==> config.mk <==
export PLATFORM = asap7
export DESIGN_NAME = serial_adder_ctrl
export DESIGN_NICKNAME = d
export VERILOG_FILES = /design/src/rtl/serial_adder_pkg.sv /design/src/rtl/full_adder.sv /design/src/rtl/serial_adder_ctrl.sv
export SDC_FILE = /design/constraint.sdc
export NUM_CORES = 1
export LEC_CHECK = 0
export ABC_AREA = 1
export BUFFER_PORTS_ARGS = -buffer_cell BUFx2_ASAP7_75t_R
export CELL_PAD_IN_SITES_DETAIL_PLACEMENT = 1
export CELL_PAD_IN_SITES_GLOBAL_PLACEMENT = 1
export CORE_UTILIZATION = 48
export CORNER = BC
export CTS_BUF_LIST = BUFx4_ASAP7_75t_R
export DETAILED_ROUTE_END_ITERATION = 8
export PLACE_DENSITY = 0.8
export SETUP_SLACK_MARGIN = 30.0
export SLEW_MARGIN = 30
export SYNTH_ARGS = -nofsm -noshare
export SYNTH_HDL_FRONTEND = slang
export SYNTH_HIERARCHICAL = 1
export SYNTH_MINIMUM_KEEP_SIZE = 0
export SYNTH_SLANG_ARGS = --single-unit
==> constraint.sdc <==
# times in ps, capacitances in fF
create_clock -name i_clk -period 188 [get_ports i_clk]
set_input_delay 37.6 -clock i_clk [delete_from_list [all_inputs] [get_ports i_clk]]
set_output_delay 37.6 -clock i_clk [all_outputs]
set_load 1 [all_outputs]
==> src/rtl/serial_adder_pkg.sv <==
// -----------------------------------------------------------------------------
// serial_adder_pkg
// Shared definitions for the bit-serial adder controller:
//   - state_t   : 2-bit controller state encoding (IDLE/SHIFT/DONE; 3 unused)
//   - cnt_width : width of a counter that can hold the values 0..width
// -----------------------------------------------------------------------------
`timescale 1ns/1ps
package serial_adder_pkg;

  typedef enum logic [1:0] {
    S_IDLE  = 2'd0,
    S_SHIFT = 2'd1,
    S_DONE  = 2'd2
  } state_t;

  function automatic int cnt_width(input int width);
    return $clog2(width + 1);
  endfunction

endpackage

==> src/rtl/full_adder.sv <==
// -----------------------------------------------------------------------------
// full_adder
// Single-bit full adder cell.
// Ports:
//   i_a, i_b   : addend bits
//   i_carry    : carry-in
//   o_sum      : sum bit
//   o_carry    : carry-out
// -----------------------------------------------------------------------------
`timescale 1ns/1ps
module full_adder (
  input  logic i_a,
  input  logic i_b,
  input  logic i_carry,
  output logic o_sum,
  output logic o_carry
);

  assign o_sum   = i_a ^ i_b ^ i_carry;
  assign o_carry = (i_a & i_b) | (i_carry & (i_a ^ i_b));

endmodule

==> src/rtl/serial_adder_ctrl.sv <==
// -----------------------------------------------------------------------------
// serial_adder_ctrl
// Bit-serial adder: accepts two WIDTH-bit operands plus carry-in over a
// valid/ready handshake, adds them LSB first through one full_adder (one bit
// per clock, carry held in a register), and returns the WIDTH-bit sum and the
// carry-out over a second valid/ready handshake.
// Ports:
//   i_clk, i_rst_n       : clock, asynchronous active-low reset
//   i_valid / o_ready    : operand handshake (o_ready only in IDLE)
//   i_a, i_b, i_carry    : operands, sampled only at the accept edge
//   o_valid / i_ready    : result handshake (o_valid held until consumed)
//   o_sum, o_carry       : registered result, held after consumption
// -----------------------------------------------------------------------------
`timescale 1ns/1ps
module serial_adder_ctrl
  import serial_adder_pkg::*;
#(
  parameter int WIDTH = 8,
  parameter int CNT_W = cnt_width(WIDTH)
) (
  input  logic             i_clk,
  input  logic             i_rst_n,
  input  logic             i_valid,
  output logic             o_ready,
  input  logic [WIDTH-1:0] i_a,
  input  logic [WIDTH-1:0] i_b,
  input  logic             i_carry,
  output logic             o_valid,
  input  logic             i_ready,
  output logic [WIDTH-1:0] o_sum,
  output logic             o_carry
);

  state_t           r_state;
  state_t           w_state_nxt;
  logic [WIDTH-1:0] r_a;
  logic [WIDTH-1:0] r_b;
  logic [WIDTH-1:0] r_sum_sr;
  logic [WIDTH-1:0] r_sum;
  logic             r_carry;
  logic             r_cout;
  logic [CNT_W-1:0] r_cnt;

  logic             w_fa_sum;
  logic             w_fa_carry;
  logic             w_accept;
  logic             w_last;
  logic [WIDTH-1:0] w_sum_next;

  full_adder u_full_adder (
    .i_a     (r_a[0]),
    .i_b     (r_b[0]),
    .i_carry (r_carry),
    .o_sum   (w_fa_sum),
    .o_carry (w_fa_carry)
  );

  // Handshake outputs come from the state register only: no input-to-output
  // combinational path.
  assign o_ready  = (r_state == S_IDLE);
  assign o_valid  = (r_state == S_DONE);
  assign w_accept = i_valid && (r_state == S_IDLE);
  assign w_last   = (r_cnt == CNT_W'(WIDTH - 1));

  // New sum bit enters at the MSB; after WIDTH shifts the first (LSB) bit has
  // reached bit 0. The shift-then-truncate form also covers WIDTH=1.
  assign w_sum_next = WIDTH'({w_fa_sum, r_sum_sr} >> 1);

  // NOTE: every signal written in a combinational block gets a default first,
  // so no path leaves it unassigned and no latch is inferred.
  always_comb begin
    w_state_nxt = r_state;
    case (r_state)
      S_IDLE:  if (i_valid) w_state_nxt = S_SHIFT;
      S_SHIFT: if (w_last)  w_state_nxt = S_DONE;
      S_DONE:  if (i_ready) w_state_nxt = S_IDLE;
      default:              w_state_nxt = S_IDLE;  // encoding 3 recovers
    endcase
  end

  // NOTE: state flops use non-blocking assignments so every register samples
  // the values from before the edge, independent of statement order.
  always_ff @(posedge i_clk or negedge i_rst_n) begin
    if (!i_rst_n) r_state <= S_IDLE;
    else          r_state <= w_state_nxt;
  end

  always_ff @(posedge i_clk or negedge i_rst_n) begin
    if (!i_rst_n) begin
      r_a      <= '0;
      r_b      <= '0;
      r_sum_sr <= '0;
      r_sum    <= '0;
      r_carry  <= 1'b0;
      r_cout   <= 1'b0;
      r_cnt    <= '0;
    end else if (w_accept) begin
      r_a     <= i_a;
      r_b     <= i_b;
      r_carry <= i_carry;
      r_cnt   <= '0;
    end else if (r_state == S_SHIFT) begin
      r_sum_sr <= w_sum_next;
      r_carry  <= w_fa_carry;
      r_a      <= r_a >> 1;
      r_b      <= r_b >> 1;
      r_cnt    <= r_cnt + CNT_W'(1);
      if (w_last) begin
        r_sum  <= w_sum_next;
        r_cout <= w_fa_carry;
      end
    end
  end

  assign o_sum   = r_sum;
  assign o_carry = r_cout;

endmodule
# After elaboration in Yosys (flattened, before gate mapping)
# Index checks and enable logic that the tools add are counted.
# totals
mem_bits_ro	0
ram_bits	0
latch_bits	0
out_inout_bits	11
in_bits	21
wordCells	39
ff_bits	40
memories	0
# classes
n_mul	0
reduce_logical	6
n_shift	0
order_cmp	0
add_sub_neg	1
div_mod_pow	0
n_eq_ne	6
bitwise_logic	6
n_mux	12
# op_table
cell	count
$mux 8	4
$mux 4	2
$mux 2	3
$pmux 2 s3	1
$reduce_and 3->1	2
$add 4x1->4 const B	1
$eq 4x3->1 const B	1
$ne 2x2->1 const B	2
$and 1x1->1	2
$eq 2x1->1 const B	1
$eq 2x2->1 const B	1
$logic_not 2->1	1
$mux 1	2
$ne 2x1->1 const B	1
$reduce_and 2->1	1
$reduce_bool 2->1	1
$xor 1x1->1	2
$logic_and 1x1->1	1
$not 1->1	1
$or 1x1->1	1

# Depth between registers and ports, before layout
# Gate-level depths: netlist (run 1).
# logic_depth
depth_word	5
ltp_mapped	6
mapped_depth_nobuf	5

# Modules after synthesis
# Netlist (run 1), hierarchy kept.
# modules_own_cells
module	instances	seq_area_each_um2	cells_each	area_per_inst_um2
serial_adder_ctrl	1	14.784	216	31.493
full_adder	1	0.000	3	0.350

# Worst setup path before layout (run 1)
# OpenSTA, ideal clock, no wires.
# synth_timing
path_kind	register to register
start	reg r_b[0]
end	reg r_sum_sr[7]
t_arrival_ps	136.0
setup_ps	14.8
n_path_buf	0
stages_incl_launch_ff	6
slack_ps	37.2
period_less_slack_ps	150.8
cell_sequence	DFFASRHQNx1 -> INVx1 -> FAx1 -> INVx3 -> AND3x1 -> AO21x1
# synth_via
elab_chain_len	2
# synth_lines
element	line	rtl
start: declaration	serial_adder_ctrl.sv:37	logic [WIDTH-1:0] r_b;
start signal: assignment	serial_adder_ctrl.sv:99	r_b <= i_b;
start signal: assignment	serial_adder_ctrl.sv:106	r_b <= r_b >> 1;
$xor 1x1->1 (2 in series)	full_adder.sv:19	assign o_sum = i_a ^ i_b ^ i_carry;
via w_fa_sum	serial_adder_ctrl.sv:44	logic w_fa_sum;
end signal: assignment	serial_adder_ctrl.sv:103	r_sum_sr <= w_sum_next;
end: declaration	serial_adder_ctrl.sv:38	logic [WIDTH-1:0] r_sum_sr;
# The timed path passes the listed nets, and every way through them passes these cells.
# A chain may end at the register's enable or synchronous reset.

# Final worst setup path (run 1)
# layout_timing
start	reg r_state[0]
end	out o_valid
# layout_via
elab_chain_len	1
# layout_lines
element	line	rtl
start: declaration	serial_adder_ctrl.sv:34	state_t r_state;
start signal: assignment	serial_adder_ctrl.sv:85	else r_state <= w_state_nxt;
$eq 2x2->1	serial_adder_ctrl.sv:61	assign o_valid = (r_state == S_DONE);
end: declaration	serial_adder_ctrl.sv:28	output logic o_valid,
# No other way between the ends.

==> results of run 1 <==
==> power groups by stage <==
stage	Combinational [mW]	Sequential [mW]	Clock (mW)
finish	0.899	0.539	0.180
floorplan	0.716	0.535	0
global placement	0.762	0.543	0
CTS	0.812	0.539	0.183
global route	0.942	0.546	0.192
detailed placement	0.771	0.547	0
==> critical path: cells and delay by family (launching register included) <==
kind | cells | cell delay (ps)
DFF | 1 | 50
buffers and inverters | 2 | 27
and+or+nand+nor | 1 | 11
==> cell usage after synthesis <==
library cell and n:
NAND2x2 1, NAND3x1 22, FAx1 1, INVx3 2
BUFx4f 1, NOR2x1 12, INVx1 38, DFFASRHQNx1 39
INVx2 1, BUFx2 2, AO22x1 2, OAI21x1 11
AO21x1 9, TIEHIx1 1, AO22x2 1, XOR2x2 1
AOI21x1 4, BUFx12f 2, AND2x2 1, NOR2x2 1
INVx8 1, AND3x1 2, NAND2x1 60, BUFx3 1
BUFx6f 3
==> area by class of cell <==
type / count / area (sq um) / share of cell area [%]
tie: 39 / 1.71 / 4.32
clock inverter: 2 / 0.117 / 0.295
sequential: 39 / 14.8 / 37.4
timing repair buffer: 49 / 4.42 / 11.2
timing repair inverter: 3 / 0.262 / 0.664
clock buffer: 6 / 0.612 / 1.55
inverter: 42 / 2.06 / 5.20
tap: 58 / 1.69 / 4.28
multi-input combinational: 128 / 13.9 / 35.1
==> worst paths after layout <==
path                            startpoint        to
max in group asynchronous          i_rst_n  o_sum[4]
worst min-delay path                i_a[7]    r_a[7]
worst min register to register    r_cnt[3]  r_cnt[3]
worst max-delay path            r_state[0]   o_valid
min in group asynchronous          i_rst_n    r_b[5]
worst max register to register  r_state[0]    r_a[0]
==> layer usage <==
layer	vias to the layer above	track usage [%]	part of all wire, %
M7	-	0	0
M6	0	0	0
M5	0	2.54	3.9
M4	23	2.80	6.1
M3	74	15.8	56
M2	1136	13.5	34
M1	793	-	-
==> sequential cells by signal, summed over array words and instances (netlist names) <==
| register | cells |
|---|---|
| o_carry | 1 |
| o_sum | 8 |
| r_a | 8 |
| r_b | 8 |
| r_carry | 1 |
| r_cnt | 4 |
| r_state | 2 |
| r_sum_sr | 7 |
==> per-stage QoR <==
stage	util [%]	setup WS (ps)	cell area [sq um]	hold slack, ps
after detailed placement	57.8	26.1	36.6	42.6
after CTS	60.2	22.1	38.2	5.31
after global placement	57.8	29.0	36.6	42.6
final	62.3	19.5	39.5	5.29
after floorplan	-	37.2	33.5	20.7
after global routing	62.3	14.7	39.5	3.71
==> kinds of logic after synthesis <==
group | share of synthesized area, %
compound gates | 9.25
xor+xnor | 0.504
fa+ha+maj | 0.641
buf+inv | 10.4
flops | 46.4
other cells | 0.137
simple gates | 32.6
==> timing repair <==
action / CTS / global route
endpoints found under the hold margin: 0 / 0
gates cloned: 1 / 3
gates resized for setup: 9 / 11
setup buffers: 6 / 6
endpoints found under the setup margin: 19 / 34
hold buffers: 0 / 0
pin swaps: 3 / 1
==> layout by cell type, fill, tap and decap left out, types with 2 or more instances in the layout <==
cell and count:
AO21x1 9, AO22x1 2, AOI21x1 4, BUFx2 29, BUFx3 10, BUFx4 6
BUFx6f 9, DFFASRHQNx1 39, INVx1 35, INVx2 6, INVx3 3, NAND2x1 59
NAND2x2 2, NAND3x1 22, NOR2x1 12, OAI21x1 11, TIEHIx1 39
==> results.cfg, run 1 <==
[timing]
rsz0062_at_grt = true
clock_skew_ps = 2.33
hold_viol = 0
fmax_mhz = 5930
setup_viol = 0
slew_headroom_pct = 58.8
finalCriticalPeriod_ps = 169
slew_viol_final = 0
tightest_slew_ps = 132
fin_setup_tns_ps = 0
finalCritPeriodShare_pct = 89.6

[logic_synthesis]
ys_seq_area_share_pct = 46.4
yosysTopAreaCell = DFFASRHQNx1
ys_warn_count = 33
synth_top_area_share_pct = 46.4
synth_area_leaders = DFFASRHQNx1 (46%), NAND2x1 (16%), NAND3x1 (11%), INVx1 (5.2%), OAI21x1 (4.0%)
synthDistinctLibCells = 25
synth_cells = 219
syn_area_per_cell_sq_um = 0.145
ys_seq_elements = 39
netlist_area_sq_um = 31.8

[grt]
grt_pass1_wl_um = 895
grtUsageTotal_pct = 7.12
grt_max_degree = 40
first_global_vias = 1996
grt_overflow_total = 0

[route]
dr.pass1.iters = 2
wl_m4_um = 36
via_per_inst = 5.54
drt-initial-drc-count = 30
vias = 2026
ant_nets = 0
drc_errors = 0
routed_wirelength_um = 592
wl_m3_um = 329
wl_per_cell_um = 1.62
m2_length_um = 203

[worst_hold_path]
min_delay_path_depth = 2
hp-class = in -> reg

[clock_network]
cts.sinks = 39
cts_tree = done
path_clk_slew_ps = 17
cts_max_path_buffers = 2
clk_latency_ps = 41
cts-root-buf = BUFx4
cts_buffers = 5
htreeDepth = 2

[finish]
syn_to_final_growth_pct = 24.1
nets = 329
n_antenna_cell = 0
num-fill-cells = 486
final_cell_count_no_fill = 366
drive_gt1_share_pct = 24.0

[floorplanning]
initial_core_util_pct = 50.2
ioPinCount = 32
row_count = 29
die_w_um = 10.1
die_area_sq_um = 103
core_sq_um = 63.4
die_h_um = 10.1

[power_and_ir_drop]
p_comb_share_pct = 55.6
p_int_uw = 913
p_switching_uw = 705
vdd_drop_max_mv = 7.62
power_mw = 1.62
seq_power_share_pct = 33.3
p_per_area_nw_per_um2 = 41000
leakage_nw = 19.2
clkPwrFrac_pct = 11.1
switching_share_pct = 43.6

[worst_setup_path]
cp_max_fo = 3
max_stage_delay_ps = 50
critPathKind = reg -> out
end_kind = primary output
startpoint_type = register
ff2ff_setup_slack_ps = 20
crit_chain = INVx2, NOR2x1, BUFx3
crit_slowest_cell = DFFASRHQNx1
rr_worst_depth = 8
crit_arrival_ps = 131
worst_ep_required_time_ps = 150

[place]
gp_congestion = 0.523
place_hpwl_um = 394
io_buffers = 31
dp.cells = 342

[run]
max-cap-violations = 0

[status]
outcome = completed
Note: power is estimated with default switching activity, not from simulation.
==> inputs of run 2 (changes only) <==
==> constraint.sdc (replaced) <==
# times in ps, capacitances in fF
create_clock -name i_clk -period 188 [get_ports i_clk]
set_input_delay 9.4 -clock i_clk [delete_from_list [all_inputs] [get_ports i_clk]]
set_output_delay 9.4 -clock i_clk [all_outputs]
set_load 1 [all_outputs]
==> run 2 against run 1 <==
Routed wire length rose by 0.84%. Clock skew fell by 0.063 ps. Global-route usage rose by 0.56 points. First-iteration DRC count rose by 10%. Clock-buffer cell count did not move. Total power fell by 4.7%. Core utilization rose by 2.6 points. Cell count rose by 8.2%. Sequential cell count did not move. Sequential power barely moved.
==> results.cfg, run 2 (synthesis results as in run 1) <==
[timing]
setup_viol = 0
rsz0062_at_grt = true
slew_viol_final = 0
finalCritPeriodShare_pct = 83.4
fin_setup_tns_ps = 0
finalWorstSetupSlack_ps = 31.2
finalCriticalPeriod_ps = 157
fmax_mhz = 6380
hold_viol = 0
slew_headroom_pct = 57.7
clock_skew_ps = 2.26
holdWs_ps = 1.89
tightest_slew_ps = 135

[worst_setup_path]
cp_max_fo = 2
startpoint_type = register
ff2ff_setup_slack_ps = 31
crit_arrival_ps = 184
regToRegEndpoint = r_sum_sr[7]
endpoint = r_sum_sr[7]
worstReg2RegStart = r_carry
crit_chain = INVx2, FAx1, INVx3, AND3x1, AO21x1
rr_worst_depth = 5
max_stage_delay_ps = 45
crit_slowest_cell = FAx1
end_kind = register
critPathKind = reg -> reg
startpoint = r_carry
worst_ep_required_time_ps = 216

[power_and_ir_drop]
vdd_drop_max_mv = 10.7
p_per_area_nw_per_um2 = 37500
power_mw = 1.54
leakage_nw = 19.7

[run]
max-cap-violations = 0

[grt]
grt_pass1_wl_um = 970
grtUsageTotal_pct = 7.68
first_global_vias = 2122
grt_overflow_total = 0
grt_max_degree = 40

[floorplanning]
ioPinCount = 32
core_sq_um = 63.4
die_w_um = 10.1
row_count = 29
initial_core_util_pct = 50.2
die_area_sq_um = 103
die_h_um = 10.1

[place]
dp.cells = 342
io_buffers = 31
gp_congestion = 0.523
place_ws_ps = 26.1
place_hpwl_um = 394
post_dp_cell_area_sq_um = 36.6

[route]
wl_m3_um = 331
ant_nets = 0
via_per_inst = 5.35
m2_length_um = 208
drc_errors = 0
dr.pass1.iters = 3
wl_per_cell_um = 1.51
vias = 2119
wl_m4_um = 36
routed_wirelength_um = 597
drt-initial-drc-count = 33

[finish]
design_area_sq_um = 41.2
final_common_cell = BUFx2
mostFrequentLayoutCells = BUFx2 (70), NAND2x1 (59), DFFASRHQNx1 (39), TIEHIx1 (39), INVx1 (35)
drive_gt1_share_pct = 31.1
final_cell_count_no_fill = 396
final_core_util_pct = 64.9
nets = 359
syn_to_final_growth_pct = 29.3
n_antenna_cell = 0

[clock_network]
htreeDepth = 2
clk_latency_ps = 41
cts-root-buf = BUFx4
cts_buffers = 5
cts_max_path_buffers = 2
cts_tree = done
path_clk_slew_ps = 17
cts.sinks = 39

[status]
outcome = completed

[worst_hold_path]
hp-class = in -> reg
==> run 2: repair_timing <==
item | 4_1_cts | 5_1_grt
setup buffers | 2 | 5
hold endpoints to repair | 57 | 3
resized for setup | 4 | 3
hold buffers | 37 | 2
setup endpoints to repair | 17 | 19
pin swaps | 1 | 2
==> run 2: report_power, final <==
group	switching, mW	total [mW]	leakage [nW]	internal (mW)
clock network	0.101	0.180	0.522	0.0798
logic	0.510	0.825	14.9	0.315
registers	0.0694	0.537	4.27	0.468
==> run 2: area by class of cell <==
cell class | count | area, sq um
Clock inverter | 2 | 0.117
Tie cell | 39 | 1.71
Inverter | 42 | 2.06
Clock buffer | 6 | 0.612
Timing Repair Buffer | 82 | 6.30
Tap cell | 58 | 1.69
Multi-Input combinational cell | 128 | 13.9
Sequential cell | 39 | 14.8
Fill cell | 511 | 22.3
==> run 2: worst min path at each step <==
stage,startpoint,endpoint,slack [ps],depth (start not counted)
after floorplan,i_rst_n,o_carry,-8,0
after global placement,i_a[7],r_a[7],23,2
after detailed placement,i_a[7],r_a[7],23,2
after CTS,i_valid,r_state[0],0.03,3
after global routing,i_a[7],r_a[7],0.5,4
final,i_a[7],r_a[7],2,4
==> run 2: layer usage <==
layer  share of wire (%)  up-vias  global-route usage, %
M7                     0        -                      0
M1                     -      852                      -
M2                    35     1171                   15.1
M5                   3.4        0                   2.41
M4                   6.0       20                   2.68
M6                     0        0                      0
M3                    55       76                   17.0
==> run 2: worst max-delay path: cells and delay by family, from the launching register on <==
kind                     cells  cell delay (ps)
adder cells (fa/ha/maj)      1               45
flip-flops                   1               44
buffers and inverters        2               23
AND/OR/NAND/NOR              1               18
AO/OA/AOI/OAI                1               12
==> inputs of run 3 (changes only) <==
--- a/config.mk
+++ b/config.mk
@@ -9,11 +9,11 @@
 export BUFFER_PORTS_ARGS = -buffer_cell BUFx2_ASAP7_75t_R
 export CELL_PAD_IN_SITES_DETAIL_PLACEMENT = 1
 export CELL_PAD_IN_SITES_GLOBAL_PLACEMENT = 1
-export CORE_UTILIZATION = 48
+export CORE_UTILIZATION = 43
 export CORNER = BC
 export CTS_BUF_LIST = BUFx4_ASAP7_75t_R
 export DETAILED_ROUTE_END_ITERATION = 8
-export PLACE_DENSITY = 0.8
+export PLACE_DENSITY = 0.76
 export SETUP_SLACK_MARGIN = 30.0
 export SLEW_MARGIN = 30
 export SYNTH_ARGS = -nofsm -noshare
==> constraint.sdc (replaced) <==
# times in ps, capacitances in fF
create_clock -name i_clk -period 140 [get_ports i_clk]
set_input_delay 7 -clock i_clk [delete_from_list [all_inputs] [get_ports i_clk]]
set_output_delay 7 -clock i_clk [all_outputs]
set_load 1 [all_outputs]
==> run 3 against run 2 <==
The flow now finishes with violations (setup timing). Total power grew 64%. Register-to-register slack worse by 49 ps. Die area rose by 9.3%. Sequential share of layout area is 4.4 points lower. Via count grew 11%. Critical path depth is 1 higher. Hold slack better by 0.34 ps.
==> results.cfg, run 3 (synthesis results as in run 1) <==
[route]
vias = 2356
wl_m4_um = 41
drc_errors = 0
ant_nets = 0
routed_wirelength_um = 721
drt-initial-drc-count = 34
wl_per_cell_um = 1.65
dr.pass1.iters = 2
m2_length_um = 251
via_per_inst = 5.40
wl_m3_um = 415

[place]
place_hpwl_um = 409
dp.cells = 363
io_buffers = 31
gp_congestion = 0.510

[power_and_ir_drop]
p_per_area_nw_per_um2 = 54000
power_mw = 2.53
leakage_nw = 25.7
vdd_drop_max_mv = 10.9

[worst_setup_path]
crit_arrival_ps = 186
worst_ep_required_time_ps = 169
end_kind = register
rr_worst_depth = 6
cp_max_fo = 7
crit_chain = INVx2, BUFx3, OAI21x1, BUFx6f, NAND2x2, NAND3x1
worstReg2RegStart = r_state[0]
regToRegEndpoint = r_b[4]
ff2ff_setup_slack_ps = -18
crit_buf_inv = 3
critPathKind = reg -> reg
startpoint_type = register
max_stage_delay_ps = 48
crit_family = buffers and inverters
crit_slowest_cell = DFFASRHQNx1

[clock_network]
clk_latency_ps = 42
cts.sinks = 39
cts_tree = done
cts-root-buf = BUFx4
cts_buffers = 5
htreeDepth = 2
path_clk_slew_ps = 18
cts_max_path_buffers = 2

[run]
max-cap-violations = 0

[floorplanning]
row_count = 31
ioPinCount = 32
initial_core_util_pct = 44.6
core_sq_um = 71.4
die_area_sq_um = 112
die_h_um = 10.6
die_w_um = 10.6

[finish]
drive_gt1_share_pct = 44.1
final_cell_count_no_fill = 436
final_common_cell = BUFx2
nets = 396
n_antenna_cell = 0
final_core_util_pct = 65.6
mostFrequentLayoutCells = BUFx2 (60), NAND2x1 (41), BUFx3 (41)
syn_to_final_growth_pct = 47.1

[worst_hold_path]
min_from = i_a[0]
min_delay_path_depth = 5
worstHoldEndpoint = r_a[0]
hp-class = in -> reg

[status]
outcome = finished, violations left
violations = setup timing

[timing]
fmax_mhz = 6350
finalCriticalPeriod_ps = 158
tightest_slew_ps = 133
finalCritPeriodShare_pct = 113
hold_viol = 0
slew_headroom_pct = 58.5
rsz0062_at_grt = true
holdWs_ps = 2.23
finalWorstSetupSlack_ps = -17.5
clock_skew_ps = 2.87
slew_viol_final = 0
fin_setup_tns_ps = -378
setup_viol = 40

[grt]
grt_use_m2_pct = 15.4
first_global_vias = 2391
busiest_layer = M3
grtUsageTotal_pct = 7.91
grt_max_degree = 40
use_m3_pct = 18.3
grt_overflow_total = 0
grt_pass1_wl_um = 1120
use_m4_pct = 2.32
## run 3: how the worst max path moves through the flow
stage / cells after the start / startpoint / slack, ps / to
floorplan: 5 / r_b[0] / -8 / r_sum_sr[7]
global placement: 5 / r_b[0] / -10 / r_sum_sr[7]
detailed placement: 5 / r_a[0] / -13 / r_sum_sr[7]
CTS: 5 / r_a[0] / -16 / r_sum_sr[7]
global route: 5 / r_b[0] / -22 / r_sum_sr[7]
finish: 6 / r_state[0] / -18 / r_b[4]
## run 3: layer usage
layer	vias up	share of wire, %
M3	85	58
M2	1327	35
M4	18	5.7
M7	-	0
M1	926	-
M6	0	0
M5	0	1.8
## run 3: worst reg2reg max path, stage delays in order (launching register included)
cell,delay [ps]
DFFASRHQNx1,48
INVx2,13
BUFx3,17
OAI21x1,20
BUFx6f,24
NAND2x2,12
NAND3x1,9
## run 3: cell type report
cell class                      instances  area (sq um)
Fill cell                             562          24.6
Multi-Input combinational cell        128          15.3
Sequential cell                        39          14.8
Timing Repair inverter                  3         0.365
Tap cell                               62          1.81
Tie cell                               39          1.71
Clock buffer                            5         0.510
Timing Repair Buffer                  116          10.1
Clock inverter                          2         0.117
Inverter                               42          2.08
## run 3: repair_timing
item,4_1_cts,5_1_grt
cloned,1,3
endpoints found under the hold margin,57,2
resized for setup,30,16
setup buffers,13,9
pin swaps,26,13
endpoints found under the setup margin,50,50
hold buffers,39,1
## run 3: stage by stage
stage	area [sq um]	setup slack, ps
floorplan	33.9	-7.97
global placement	38.8	-9.93
detailed placement	38.8	-12.8
CTS	44.7	-15.9
global route	46.8	-22.5
finish	46.8	-17.5
## run 3: power breakdown
group	internal (mW)	total, mW	switching, mW
Sequential	0.628	0.721	0.0924
Clock	0.0906	0.230	0.139
Combinational	0.702	1.58	0.875
Total	1.42	2.53	1.11
